$ cat src/rtl/mse_loss_accum_pkg.sv
// Shared types and constant helpers for the MSE loss accumulator.
package mse_loss_accum_pkg;

    typedef enum logic [1:0] {
        IDLE,
        ACCUM,
        DRAIN,
        DONE
    } state_t;

    function automatic int clog2(input int unsigned value);
        int          bits;
        int unsigned span;
        bits = 0;
        span = 1;
        while (span < value) begin
            span = span << 1;
            bits++;
        end
        return bits;
    endfunction

endpackage

$ cat src/rtl/sq_err_stage.sv
// Two-stage squared-error pipeline: registered difference, then registered square.
module sq_err_stage #(
    parameter int DATA_W = 21,
    parameter int TGT_W  = 4
) (
    input  logic                      clk_i,
    input  logic                      rst_i,
    input  logic                      in_valid,
    input  logic [DATA_W-1:0]         predicted,
    input  logic [TGT_W-1:0]          target,
    output logic                      out_valid,
    output logic [2*(DATA_W+1)-1:0]   sq
);

    localparam int DIFF_W = DATA_W + 1;
    localparam int SQ_W   = 2 * DIFF_W;

    logic signed [DIFF_W-1:0] pred_ext;
    logic signed [DIFF_W-1:0] tgt_ext;
    logic signed [DIFF_W-1:0] diff;
    logic signed [SQ_W-1:0]   prod;
    logic                     diff_valid;

    always_comb begin
        pred_ext = {predicted[DATA_W-1], predicted};
        tgt_ext  = DIFF_W'(target);
        prod     = diff * diff;
    end

    always_ff @(posedge clk_i or negedge rst_i) begin
        if (!rst_i) begin
            diff       <= '0;
            diff_valid <= 1'b0;
            sq         <= '0;
            out_valid  <= 1'b0;
        end else begin
            diff       <= pred_ext - tgt_ext;
            diff_valid <= in_valid;
            sq         <= prod;
            out_valid  <= diff_valid;
        end
    end

endmodule

$ cat src/rtl/mse_loss_accum.sv
// Batch mean/sum squared-error accumulator with saturating accumulator and sticky overflow.
module mse_loss_accum
    import mse_loss_accum_pkg::*;
#(
    parameter int DATA_W    = 21,
    parameter int TGT_W     = 4,
    parameter int BATCH_N   = 8,
    parameter int MEAN_MODE = 1,
    parameter int ACC_W     = 2 * (DATA_W + 1) + clog2(BATCH_N)
) (
    input  logic              clk_i,
    input  logic              rst_i,
    input  logic              start_i,
    input  logic              sample_valid_i,
    output logic              sample_ready_o,
    input  logic [TGT_W-1:0]  target_i,
    input  logic [DATA_W-1:0] predicted_i,
    output logic [ACC_W-1:0]  loss_o,
    output logic              loss_valid_o,
    output logic              busy_o,
    output logic              overflow_o
);

    localparam int LOG2N = clog2(BATCH_N);
    localparam int SQ_W  = 2 * (DATA_W + 1);
    localparam int MAX_W = (ACC_W > SQ_W) ? ACC_W : SQ_W;
    localparam int SUM_W = MAX_W + 1;
    localparam int CNT_W = LOG2N + 1;

    state_t             state;
    logic [CNT_W-1:0]   count;
    logic               drain_cnt;
    logic [ACC_W-1:0]   acc;
    logic [ACC_W-1:0]   loss_next;
    logic [SUM_W-1:0]   sum;
    logic               sat;
    logic               accept;
    logic               sq_valid;
    logic [SQ_W-1:0]    sq;

    sq_err_stage #(
        .DATA_W (DATA_W),
        .TGT_W  (TGT_W)
    ) u_sq_err_stage (
        .clk_i     (clk_i),
        .rst_i     (rst_i),
        .in_valid  (accept),
        .predicted (predicted_i),
        .target    (target_i),
        .out_valid (sq_valid),
        .sq        (sq)
    );

    // Sum is computed one bit wider than either operand so saturation is a simple carry test.
    always_comb begin
        accept    = sample_valid_i & sample_ready_o;
        sum       = SUM_W'(acc) + SUM_W'(sq);
        sat       = |sum[SUM_W-1:ACC_W];
        loss_next = (MEAN_MODE != 0) ? (acc >> LOG2N) : acc;
    end

    always_ff @(posedge clk_i or negedge rst_i) begin
        if (!rst_i) begin
            state          <= IDLE;
            count          <= '0;
            drain_cnt      <= 1'b0;
            acc            <= '0;
            loss_o         <= '0;
            loss_valid_o   <= 1'b0;
            busy_o         <= 1'b0;
            overflow_o     <= 1'b0;
            sample_ready_o <= 1'b0;
        end else begin
            loss_valid_o <= 1'b0;
            if (sq_valid) begin
                if (sat) begin
                    acc        <= '1;
                    overflow_o <= 1'b1;
                end else begin
                    acc <= sum[ACC_W-1:0];
                end
            end
            case (state)
                IDLE: begin
                    if (start_i) begin
                        state          <= ACCUM;
                        acc            <= '0;
                        count          <= '0;
                        overflow_o     <= 1'b0;
                        sample_ready_o <= 1'b1;
                        busy_o         <= 1'b1;
                    end
                end
                ACCUM: begin
                    if (accept) begin
                        count <= count + CNT_W'(1);
                        if (count == CNT_W'(BATCH_N - 1)) begin
                            state          <= DRAIN;
                            sample_ready_o <= 1'b0;
                            drain_cnt      <= 1'b0;
                        end
                    end
                end
                DRAIN: begin
                    drain_cnt <= 1'b1;
                    if (drain_cnt) begin
                        state <= DONE;
                    end
                end
                DONE: begin
                    loss_o       <= loss_next;
                    loss_valid_o <= 1'b1;
                    busy_o       <= 1'b0;
                    state        <= IDLE;
                end
                default: state <= IDLE;
            endcase
        end
    end

endmodule
$ cat config.mk
export PLATFORM = asap7
export DESIGN_NAME = mse_loss_accum
export DESIGN_NICKNAME = d
export VERILOG_FILES = /design/src/rtl/mse_loss_accum_pkg.sv /design/src/rtl/sq_err_stage.sv /design/src/rtl/mse_loss_accum.sv
export SDC_FILE = /design/constraint.sdc
export NUM_CORES = 1
export LEC_CHECK = 0
export BUFFER_PORTS_ARGS = -buffer_cell BUFx2_ASAP7_75t_R
export CAP_MARGIN = 20
export CORE_AREA = 1.5 1.5 30.4 30.6
export CORNER = BC
export DETAILED_ROUTE_END_ITERATION = 16
export DIE_AREA = 0 0 31.9 32.1
export PLACE_DENSITY = 0.74
export SLEW_MARGIN = 10
export SYNTH_ARGS = -nofsm -noshare
export SYNTH_HDL_FRONTEND = slang
export SYNTH_SLANG_ARGS = --single-unit
export TNS_END_PERCENT = 5
$ cat constraint.sdc
# times in ps, capacitances in fF
create_clock -name clk_i -period 1020 [get_ports clk_i]
set_input_delay 153 -clock clk_i [delete_from_list [all_inputs] [get_ports clk_i]]
set_output_delay 153 -clock clk_i [all_outputs]
set_load 1 [all_outputs]
* Word level (Yosys, flattened, before mapping)
Cells that the tools add are included.
** Word-level totals
- Register bits :: 170
- Output and inout bits :: 51
- Logic and storage cells :: 58
** Operators by class
- Add/subtract/negate cells :: 3
- $mul :: 1
- Equal/unequal tests :: 8
- Multiplexer cells :: 23
- Bitwise gates (word level) :: 1
- Reduce and logical (&&, ||, !) cells :: 9
** Operator list (count)
- 47-bit two-way mux :: 4
- 47-bit by 44-bit adder with 48-bit output :: 1
- 22-bit by 22-bit multiplier with 44-bit output :: 1
- 21-bit by 5-bit subtractor with 22-bit output :: 1
- 1-bit two-way mux :: 8
- 2-bit two-way mux :: 4
- 4-bit two-way mux :: 2
- 2-bit case mux with 4 select lines :: 1
- 4-bit case mux with 2 select lines :: 1
- 4-bit AND reduction :: 2
- 2-bit != test (second input constant) :: 3
- 1-bit case mux with 2 select lines :: 3
- 3-bit AND reduction :: 2
- 2-bit nonzero test :: 3
- 4-bit by 1-bit adder with 4-bit output (second input constant) :: 1
- 2-bit equality test (second input constant) :: 2
- 4-bit by 3-bit equality test with 1-bit output (second input constant) :: 1
- 2-bit by 1-bit equality test with 1-bit output (second input constant) :: 1
- 2-bit zero test :: 1
- 2-bit by 1-bit != test with 1-bit output (second input constant) :: 1
- 2-bit AND reduction :: 1
- 1-bit bitwise AND :: 1

* Depth between registers and ports, before layout
Gate-level depths: netlist of the first run.
- Depth after elaboration :: 5
- Gate-level depth with buffers :: 28
- Gate-level depth less buffers :: 25

* By module
From an unflattened synthesis of the first run, not the netlist that was laid out.
** Second synthesis, totals
- Cell total of the unflattened synthesis :: 3271
- Area total of the unflattened synthesis :: 397.611 um^2
** By module, submodules not included
- sq_err_stage :: instances 1, cells each 2281, area an instance 268.593 um^2, seq. area each 25.398 um^2
- mse_loss_accum :: instances 1, cells each 990, area an instance 129.018 um^2, seq. area each 38.666 um^2

* Worst setup path before layout of the first run
No wires, ideal clock.
- Path kind :: reg2reg
- From :: register u_sq_err_stage.diff[21]
- To :: register u_sq_err_stage.sq[41]
- Arrival time :: 738.3 ps
- Path slack :: 267.1 ps
- Stages on the path, launching flop included :: 26
- Clock period less this slack :: 752.9 ps
- Cells stage by stage :: DFFASRHQNx1 BUFx2 INVx1 BUFx2 BUFx2 BUFx2 NAND2x1 FAx1 FAx1 INVx1 FAx1 INVx1 FAx1 INVx1 FAx1 FAx1 FAx1 XOR2x2 AND2x2 NAND2x1 OR3x1 INVx1 AOI211x1 OA21x2 OA21x2 XOR2x2
** On the way
- Word-level cells in the longest chain between the ends :: 1
** Ends and longest elaborated chain
- from (decl) :: line sq_err_stage.sv:20 : logic signed [DIFF_W-1:0] diff;
- from (signal assigned) :: line sq_err_stage.sv:37 : diff <= pred_ext - tgt_ext;
- 22-bit by 22-bit multiplier with 44-bit output :: line sq_err_stage.sv:27 : prod = diff * diff;
- named net u_sq_err_stage.prod[41] :: line sq_err_stage.sv:21 : logic signed [SQ_W-1:0] prod;
- to (signal assigned) :: line sq_err_stage.sv:39 : sq <= prod;
- to (decl) :: line sq_err_stage.sv:12 : output logic [2*(DATA_W+1)-1:0] sq
The timed path passes the listed nets, and every way through them passes these cells.
A chain may end at the register's enable or synchronous reset.

* Worst setup path in the final report of the first run
- From :: register u_sq_err_stage.diff[1]
- To :: register u_sq_err_stage.sq[43]
The elaborated chain is that of the path after synthesis.

==> metrics.csv, run 1 <==
stage;metric;value;unit
outcome;status;completed;
synthesis;post-synthesis xor/xnor area fraction;19.6;%
worst_setup_path;Setup crit end kind;flop;
clock_network;CTS resizes;0;
clock_network;CTS Buf Count;17;
placed_design;DP HPWL;5.45;mm
synthesis;FF+latch count, synth;169;
synthesis;complex-gate fraction of the synthesized area;9.95;%
cells_and_area;post-layout util;47.1;%
cells_and_area;share of cells above drive strength 1;36.4;%
synthesis;synthesized-area fraction occupied by adder cells;25.0;%
clock_network;Clock Pin Slew Worst Setup and Hold Paths;13;ps
clock_network;# hold bufs at CTS;0;
synthesis;largest family of logic cells by synthesized area;adder cells;
sta;final hold vios;0;
cells_and_area;fill count;4222;
routing;DR DRC count;0;
sta;RSZ-0062 raised after global routing;false;
sta;Tmin final;806;ps
routing;antenna viol nets, final;0;
clock_network;Clock Path Buffers;2;
worst_setup_path;CP startpoint kind;flop;
cells_and_area;Diodes inserted;0;
sta;Clock Skew;11.1;ps
sta;Slew headroom;31.6;%
clock_network;H-tree lvl count;4;
synthesis;synthesized area;371;sq um
routing;DR vias/cell;6.84;
cells_and_area;# nets final;3504;
placed_design;port bufs;76;
synthesis;asr flop ratio synth;100;%
worst_setup_path;CP max FO;23;
cells_and_area;most frequent cells in the layout;INVx1 (618), FAx1 (323), XNOR2x2 (294);
sta;max frequency;1240;MHz
routing;drt wl/cell;1.93;microns
floorplan;die height;32.1;microns
floorplan;Ports;80;
synthesis;simple-gate area share of the yosys netlist;18.1;%
sta;Final TNS setup;0;ps
clock_network;clock latency at the later pin of the worst-skew pair;70;ps
clock_network;Sink Count;169;
worst_setup_path;crit path DAT;853;ps
routing;Starting DRT DRC Count;669;
global_route;vias in the first global route;22100;
routing;first-pass detailed-route iteration total;4;
synthesis;Post-Syn Area per Cell;0.124;sq um
worst_setup_path;Crit path required time;1067;ps
synthesis;Cells after Synth;2996;
floorplan;area of the core;833;sq um
global_route;Total Routing Usage GR;8.02;%
floorplan;die footprint;1020;sq um
global_route;Remaining Overflow, GRT;0;
synthesis;Synth cell types;46;
worst_setup_path;Critical Setup Path Class;flop to flop;
floorplan;Rows;107;
synthesis;register area share after synthesis;17.3;%
routing;vias post-DR;23500;
sta;Worst Tran Pin Value;219;ps
global_route;largest net degree at the start of global routing;68;
synthesis;top_reg_cell synth;DFFASRHQNx1;
sta;Slew Limit Fails;0;
routing;final WL;6.61;mm
placed_design;routability congestion estimate;0.601;
floorplan;Die W;31.9;microns
floorplan;Starting Density;44.6;%
worst_hold_path;hold crit path type;flop to flop;
cells_and_area;Area Overhead vs Synth;5.57;%
sta;final worst-path cycle share;79.0;%
global_route;first-pass GRT wire length;10.9;mm
cells_and_area;commonest non-fill, non-tap cell in the layout;INVx1;
synthesis;yosys warns;1;
flow_run;MaxCap Viol Count;0;
clock_network;CTS Root Buffer Type;BUFx8;
clock_network;Post-CTS Setup Bufs;0;
clock_network;CTS tree;done;
sta;# setup viols final;0;
[cell type report]
cell class              count  area [sq um]  share of cell area [%]
repair buffers             98          7.63                    1.95
clock buffers              19          5.77                    1.47
flip-flops and latches    169          64.1                    16.3
clock inverters            12          2.08                   0.532
inverters                 620          27.2                    6.93
multi-input cells        2074           270                    68.9
tie cells                 172          7.52                    1.92
well taps                 268          7.81                    1.99
[cell families after synthesis]
family	count (synthesis)
AOI/OAI and AO/OA	337
xor gates and xnor gates	454
adders and majority gates	528
buffers and inverters	751
DFF	169
other	2
and+or+nand+nor	755
[critical path, cell delays in order (launching register included)]
cell and delay, ps:
DFFASRHQNx1 111, NOR3x1 41, OR3x1 34, AO32x1 25, AO32x1 24, NAND2x1 25, INVx1 55, FAx1 64
INVx1 18, FAx1 32, INVx1 13, FAx1 32, INVx1 13, FAx1 113, XOR2x2 50, AND4x1 28
AND3x1 24, INVx1 9, OR4x1 26, OA211x2 24, XNOR2x1 9
[metrics by stage]
step	hold WS [ps]	std cells	worst slack (ps)	instance area (sq um)
after global placement	32.6	3400	235	384
after global routing	33.7	3432	184	392
final	31.7	3432	214	392
after CTS	32.9	3432	221	392
after detailed placement	32.3	3401	222	384
after floorplan	30.8	3166	267	379
[per-layer routing]
layer	track usage, %	wire length, microns	share of wire (%)	vias to the layer above
M1	-	-	-	8552
M2	19.6	2490	38	13600
M3	16.2	3310	50	1236
M4	2.03	715	11	86
M5	1.19	85	1.3	2
M6	0	4	0.061	0
M7	0	0	0	-
[flip-flops by register name (all words and copies together), names as in the netlist, 2 cells and up]
signal	count
acc	47
loss_o	44
u_sq_err_stage.sq	43
u_sq_err_stage.diff	22
count	4
state	2
[path summary, 6_finish.rpt]
check	cells past startpoint	from	to	slack, ps
worst max-delay path	20	u_sq_err_stage.diff[1]$_DFF_PN0_	u_sq_err_stage.sq[43]$_DFF_PN0_	214
worst min-delay path	1	u_sq_err_stage.diff_valid$_DFF_PN0_	u_sq_err_stage.out_valid$_DFF_PN0_	32
worst max register to register	20	u_sq_err_stage.diff[1]$_DFF_PN0_	u_sq_err_stage.sq[43]$_DFF_PN0_	214
worst min register to register	1	u_sq_err_stage.diff_valid$_DFF_PN0_	u_sq_err_stage.out_valid$_DFF_PN0_	32
max in group asynchronous	2	rst_i	acc[28]$_DFF_PN0_	777
min in group asynchronous	1	rst_i	u_sq_err_stage.diff[9]$_DFF_PN0_	100
[cell usage after synthesis (3+ instances only)]
master	count	area, sq um
FAx1	323	65.9
OA211x2	23	2.68
AND3x1	55	4.81
OA222x2	3	0.525
XOR2x2	152	24.4
AO32x1	10	1.17
OA33x2	5	0.729
AOI21x1	24	2.80
INVx1	618	27.0
NAND2x1	166	14.5
AO22x1	4	0.525
BUFx4f	3	0.350
OA21x2	125	12.8
AOI211x1	3	0.525
OR4x1	9	0.919
XNOR2x2	294	47.2
BUFx2	115	8.38
XNOR2x1	8	1.40
AO21x1	87	7.61
OR3x1	65	5.69
OR2x2	118	10.3
NOR2x1	245	21.4
BUFx6f	4	0.583
AND2x2	81	7.09
AND4x1	3	0.306
OA31x2	8	1.75
AO221x1	10	1.46
OAI21x1	29	3.38
BUFx3	9	0.787
MAJx2	205	26.9
DFFASRHQNx1	169	64.1
NOR3x1	5	0.802
Power of run 1 is not shown: default switching activity piles up to over one toggle a cycle in this logic, so the estimate is an artifact.
==> run 2: changes to the inputs <==
--- a/config.mk
+++ b/config.mk
@@ -11,7 +11,7 @@
 export CORNER = BC
 export DETAILED_ROUTE_END_ITERATION = 16
 export DIE_AREA = 0 0 31.9 32.1
-export PLACE_DENSITY = 0.74
+export PLACE_DENSITY = 0.76
 export SLEW_MARGIN = 10
 export SYNTH_ARGS = -nofsm -noshare
 export SYNTH_HDL_FRONTEND = slang
==> constraint.sdc (replaced) <==
# times in ps, capacitances in fF
create_clock -name clk_i -period 740 [get_ports clk_i]
set_input_delay 111 -clock clk_i [delete_from_list [all_inputs] [get_ports clk_i]]
set_output_delay 111 -clock clk_i [all_outputs]
set_load 1 [all_outputs]
==> metrics.csv, run 2 (synthesized netlist as in run 1, its figures left out) <==
stage;metric;value;unit;change
outcome;status;completed;;
worst_setup_path;CP startpoint kind;flop;;
routing;wire length on M3;3.47;mm;+4.8%
routing;drt wl/cell;1.94;microns;+0.72%
cells_and_area;Finished Cell Area;399;sq um;+1.9%
routing;Starting DRT DRC Count;529;;-21%
global_route;first-pass GRT wire length;11.1;mm;+2.5%
placed_design;port bufs;76;;unchanged
worst_setup_path;Setup crit end kind;flop;;
sta;RSZ-0062 raised after global routing;true;;
cells_and_area;fill count;4083;;-3.3%
floorplan;area of the core;833;sq um;unchanged
worst_setup_path;Worst path slowest cell;FAx1;;
sta;Final TNS setup;0;ps;unchanged
cells_and_area;Area Overhead vs Synth;7.54;%;
cells_and_area;area of the multi-input gates;270;sq um;unchanged
worst_setup_path;Crit path top cell by count;INVx1;;
routing;antenna viol nets, final;0;;unchanged
clock_network;H-tree lvl count;4;;unchanged
worst_setup_path;CP top delay family;adder cells;;
routing;DR vias/cell;6.82;;-0.30%
placed_design;routability congestion estimate;0.589;;-2.0%
cells_and_area;Largest Register;acc;;
clock_network;Clock Path Buffers;2;;unchanged
floorplan;Die W;31.9;microns;unchanged
sta;Slew Limit Fails;0;;unchanged
cells_and_area;FF/Latch Area;64.1;sq um;unchanged
global_route;Total Routing Usage GR;8.20;%;+0.18 points
worst_setup_path;CP max FO;23;;unchanged
sta;final worst-path cycle share;97.5;%;+19 points
placed_design;Inst Count DP;3433;;+0.94%
sta;max frequency;1390;MHz;+12%
sta;Worst Tran Pin Value;220;ps;+0.900 ps
routing;final WL;6.77;mm;+2.4%
floorplan;Rows;107;;unchanged
routing;vias post-DR;23800;;+1.3%
floorplan;Ports;80;;unchanged
worst_setup_path;Critical Setup Path Class;flop to flop;;
clock_network;CTS tree;done;;
sta;final hold vios;0;;unchanged
cells_and_area;post-layout util;47.9;%;+0.88 points
cells_and_area;share of cells above drive strength 1;37.5;%;+1.1 points
routing;routed length on M4;717;microns;+0.28%
sta;Tmin final;722;ps;-84.3 ps
worst_hold_path;hold crit path type;flop to flop;;
clock_network;clock latency at the later pin of the worst-skew pair;67;ps;-3 ps
cells_and_area;Finished Layout Cells;3488;;+1.6%
worst_setup_path;crit path DAT;768;ps;-84 ps
floorplan;die footprint;1020;sq um;unchanged
flow_run;MaxCap Viol Count;0;;unchanged
routing;DR DRC count;0;;unchanged
worst_setup_path;slowest stage delay, CP;113;ps;about the same
cells_and_area;biggest regs;acc: 47 flops, loss_o: 44 flops, u_sq_err_stage.sq: 43 flops;;
clock_network;CTS Root Buffer Type;BUFx8;;
cells_and_area;commonest non-fill, non-tap cell in the layout;INVx1;;
cells_and_area;Diodes inserted;0;;unchanged
cells_and_area;most frequent cells in the layout;INVx1 (617), FAx1 (323), XNOR2x2 (294);;
global_route;Remaining Overflow, GRT;0;;unchanged
sta;Slew headroom;31.3;%;-0.28 points
clock_network;Clock Pin Slew Worst Setup and Hold Paths;12;ps;about the same
worst_setup_path;CP bufs+invs;8;;+3
placed_design;Placed Area;388;sq um;+0.95%
clock_network;# hold bufs at CTS;0;;unchanged
cells_and_area;# nets final;3559;;+1.6%
placed_design;DP HPWL;5.63;mm;+3.5%
clock_network;Sink Count;169;;unchanged
clock_network;CTS Buf Count;17;;unchanged
routing;first-pass detailed-route iteration total;4;;unchanged
sta;Clock Skew;9.45;ps;-1.65 ps
floorplan;Starting Density;44.6;%;unchanged
global_route;largest net degree at the start of global routing;72;;+5.9%
worst_setup_path;FF-to-FF setup slack;18;ps;-196 ps
worst_setup_path;Crit path required time;787;ps;-280 ps
routing;wl on M2;2.48;mm;-0.36%
worst_setup_path;worst-path cell chain;BUFx6f, BUFx3, AND3x1, OR3x1, AO32x1, AO32x1, NAND2x1, INVx1, BUFx6f, FAx1, INVx1, FAx1, INVx1, FAx1, INVx1, FAx1, XOR2x2, AND4x1, AND3x1, INVx1, OR4x1, OA211x2, XNOR2x1;;
floorplan;die height;32.1;microns;unchanged
sta;# setup viols final;0;;unchanged
cells_and_area;max FFs per register;47;;unchanged
global_route;vias in the first global route;22400;;+1.2%
==> run 2: per-stage QoR <==
stage | hold WS [ps] | setup slack (ps)
after global placement | 31.7 | 7.42
final | 31.0 | 18.3
after detailed placement | 31.9 | -0.287
after floorplan | 30.8 | -1.49
after global routing | 32.7 | -1.35
after CTS | 31.4 | 0.593
==> run 2: path summary, 6_finish.rpt <==
path                                                       to                                 from  cells after the start
min reg2reg                u_sq_err_stage.out_valid$_DFF_PN0_  u_sq_err_stage.diff_valid$_DFF_PN0_                      1
max in group asynchronous                   acc[38]$_DFF_PN0_                                rst_i                      2
min in group asynchronous    u_sq_err_stage.diff[6]$_DFF_PN0_                                rst_i                      1
max                           u_sq_err_stage.sq[43]$_DFF_PN0_     u_sq_err_stage.diff[1]$_DFF_PN0_                     23
min                        u_sq_err_stage.out_valid$_DFF_PN0_  u_sq_err_stage.diff_valid$_DFF_PN0_                      1
max reg2reg                   u_sq_err_stage.sq[43]$_DFF_PN0_     u_sq_err_stage.diff[1]$_DFF_PN0_                     23
==> run 2: cell type report <==
| class | instances | share of cell area (%) |
|---|---|---|
| multi-input combinational | 2074 | 67.6 |
| clock inverter | 15 | 1.01 |
| clock buffer | 17 | 1.33 |
| sequential | 169 | 16.0 |
| inverter | 620 | 6.81 |
| timing repair buffer | 153 | 3.36 |
| tap | 268 | 1.96 |
| tie | 172 | 1.88 |
==> run 2: metal layers <==
metal,vias to the layer above,GRT usage (%),part of all wire (%)
M7,-,0,0
M2,13700,19.8,37
M3,1349,16.9,51
M6,0,0,0
M4,84,2.00,11
M5,0,1.15,1.4
M1,8659,-,-
==> run 2: worst register-to-register path, stage delays in order (launching register included) <==
cell and delay [ps]:
DFFASRHQNx1 59, BUFx6f 27, BUFx3 40, AND3x1 24, OR3x1 30, AO32x1 24, AO32x1 24, NAND2x1 15
INVx1 12, BUFx6f 20, FAx1 44, INVx1 15, FAx1 31, INVx1 13, FAx1 30, INVx1 12
FAx1 113, XOR2x2 51, AND4x1 29, AND3x1 25, INVx1 10, OR4x1 26, OA211x2 24, XNOR2x1 9
==> run 2: what timing repair did <==
action / 4_1_cts / 5_1_grt
gates resized for setup: 0 / 3
setup endpoints to repair: 1 / 12
setup buffers: 0 / 23
pin swaps: 1 / 11
Power of run 2 is left out for the same reason.
==> run 3: changes to the inputs <==
--- a/config.mk
+++ b/config.mk
@@ -5,13 +5,14 @@
 export SDC_FILE = /design/constraint.sdc
 export NUM_CORES = 1
 export LEC_CHECK = 0
-export BUFFER_PORTS_ARGS = -buffer_cell BUFx2_ASAP7_75t_R
+export ABC_AREA = 0
 export CAP_MARGIN = 20
 export CORE_AREA = 1.5 1.5 30.4 30.6
 export CORNER = BC
 export DETAILED_ROUTE_END_ITERATION = 16
 export DIE_AREA = 0 0 31.9 32.1
-export PLACE_DENSITY = 0.76
+export DONT_BUFFER_PORTS = 1
+export PLACE_DENSITY = 0.75
 export SLEW_MARGIN = 10
 export SYNTH_ARGS = -nofsm -noshare
 export SYNTH_HDL_FRONTEND = slang
==> metrics.csv, run 3 (synthesized netlist as in run 1, its figures left out) <==
stage;metric;value;unit;change
floorplan;Die W;31.9;microns;unchanged
worst_hold_path;hold crit path type;flop to flop;;
flow_run;MaxCap Viol Count;0;;unchanged
cells_and_area;share of cells above drive strength 1;36.0;%;-1.5 points
sta;Final TNS setup;0;ps;unchanged
global_route;Remaining Overflow, GRT;0;;unchanged
clock_network;# hold bufs at CTS;0;;unchanged
cells_and_area;Diodes inserted;0;;unchanged
global_route;Total Routing Usage GR;8.31;%;+0.11 points
cells_and_area;commonest non-fill, non-tap cell in the layout;INVx1;;
sta;Worst Slack Setup Final;15.9;ps;-2.39 ps
routing;antenna viol nets, final;0;;unchanged
clock_network;CTS Root Buffer Type;BUFx8;;
clock_network;Sink Count;169;;unchanged
worst_setup_path;Crit path required time;788;ps;about the same
cells_and_area;Largest Register;acc;;
outcome;status;completed;;
sta;Slew Limit Fails;0;;unchanged
worst_setup_path;CP max FO;31;;+35%
floorplan;Starting Density;44.6;%;unchanged
cells_and_area;biggest regs;acc: 47 flops, loss_o: 44 flops, u_sq_err_stage.sq: 43 flops;;
floorplan;die footprint;1020;sq um;unchanged
clock_network;Clock Pin Slew Worst Setup and Hold Paths;13;ps;about the same
sta;Clock Skew;18.1;ps;+8.65 ps
clock_network;Clock Path Buffers;2;;unchanged
routing;Starting DRT DRC Count;534;;+0.95%
cells_and_area;most frequent cells in the layout;INVx1 (617), FAx1 (323), XNOR2x2 (294);;
cells_and_area;post-layout util;47.2;%;-0.71 points
global_route;first-pass GRT wire length;11.1;mm;+0.11%
placed_design;port bufs;0;;-100%
routing;final WL;6.90;mm;+1.9%
cells_and_area;max FFs per register;47;;unchanged
placed_design;DP HPWL;5.73;mm;+1.8%
clock_network;CTS Buf Count;17;;unchanged
clock_network;H-tree lvl count;4;;unchanged
cells_and_area;# nets final;3483;;-2.1%
floorplan;Ports;80;;unchanged
sta;max frequency;1380;MHz;-0.33%
worst_setup_path;CP startpoint kind;flop;;
sta;Tmin final;724;ps;+2.39 ps
sta;Worst Tran Pin Value;249;ps;+29.2 ps
routing;drt wl/cell;2.02;microns;+4.2%
clock_network;CTS tree;done;;
cells_and_area;Finished Layout Cells;3412;;-2.2%
global_route;vias in the first global route;21900;;-2.1%
worst_setup_path;crit path DAT;772;ps;+3 ps
floorplan;Rows;107;;unchanged
sta;final hold vios;0;;unchanged
placed_design;Inst Count DP;3361;;-2.1%
global_route;largest net degree at the start of global routing;148;;+110%
floorplan;die height;32.1;microns;unchanged
sta;Slew headroom;22.2;%;-9.1 points
routing;DR vias/cell;6.98;;+2.3%
sta;# setup viols final;0;;unchanged
sta;final worst-path cycle share;97.8;%;+0.32 points
clock_network;clock latency at the later pin of the worst-skew pair;73;ps;+6 ps
worst_setup_path;Critical Setup Path Class;flop to flop;;
cells_and_area;Area Overhead vs Synth;5.93;%;
routing;DR DRC count;0;;unchanged
routing;vias post-DR;23800;;+0.025%
routing;first-pass detailed-route iteration total;4;;unchanged
sta;RSZ-0062 raised after global routing;true;;
placed_design;routability congestion estimate;0.601;;+2.0%
placed_design;pre-CTS setup slack;16.1;ps;+16.4 ps
floorplan;area of the core;833;sq um;unchanged
worst_setup_path;Setup crit end kind;flop;;
run 3: cell types whose count changed in the layout (fill, tap and decap cells not counted), sizes merged:
cell | before | now
BUF | 170 | 96
CKINVDC | 11 | 6
INV | 624 | 627
run 3: repair_timing:
| action | in CTS | in global routing |
|---|---|---|
| setup buffers | 0 | 19 |
| resized for setup | 0 | 0 |
| endpoints found under the hold margin | 0 | 0 |
| setup endpoints to repair | 0 | 12 |
run 3: area by class of cell:
cell class              count  area [sq um]
flip-flops and latches    169          64.1
fillers                  4043           440
clock inverters            13          2.64
well taps                 268          7.81
tie cells                 172          7.52
repair buffers             77          8.46
clock buffers              19          5.72
multi-input cells        2074           270
inverters                 620          27.2
run 3: final timing paths:
| check | to | cells past startpoint | from | slack, ps |
|---|---|---|---|---|
| min in group asynchronous | u_sq_err_stage.diff[14]$_DFF_PN0_ | 0 | rst_i | 31 |
| worst min register to register | u_sq_err_stage.out_valid$_DFF_PN0_ | 1 | u_sq_err_stage.diff_valid$_DFF_PN0_ | 28 |
| max in group asynchronous | count[1]$_DFFE_PN0P_ | 1 | rst_i | 607 |
| worst max-delay path | u_sq_err_stage.sq[42]$_DFF_PN0_ | 25 | u_sq_err_stage.diff[7]$_DFF_PN0_ | 16 |
| worst max register to register | u_sq_err_stage.sq[42]$_DFF_PN0_ | 25 | u_sq_err_stage.diff[7]$_DFF_PN0_ | 16 |
| worst min-delay path | u_sq_err_stage.out_valid$_DFF_PN0_ | 1 | u_sq_err_stage.diff_valid$_DFF_PN0_ | 28 |
run 3: metal layers:
metal,wire [microns],global-route usage (%)
M2,2540,20.3
M3,3460,16.7
M4,823,2.42
M5,74,1.08
M6,0,0
M7,0,0
run 3: through the flow:
step | hold WS, ps | instance area [sq um]
global placement | 31.3 | 383
detailed placement | 32.3 | 383
CTS | 26.5 | 392
floorplan | 30.8 | 379
finish | 28.2 | 393
global route | 27.2 | 393
run 3: worst max-delay path, stage by stage, from the launching register on:
cell and delay, ps:
DFFASRHQNx1 42, BUFx6f 19, XNOR2x2 38, XNOR2x2 25, AND2x2 28, OA211x2 38, AO21x1 16, AND2x2 16
FAx1 29, INVx1 16, FAx1 31, INVx1 14, FAx1 32, INVx1 14, FAx1 30, INVx1 14
FAx1 79, OR2x2 33, MAJx2 20, OA21x2 19, MAJx2 20, MAJx2 20, MAJx2 20, MAJx2 20
OA21x2 13, XOR2x2 24
Power of run 3 is left out for the same reason.
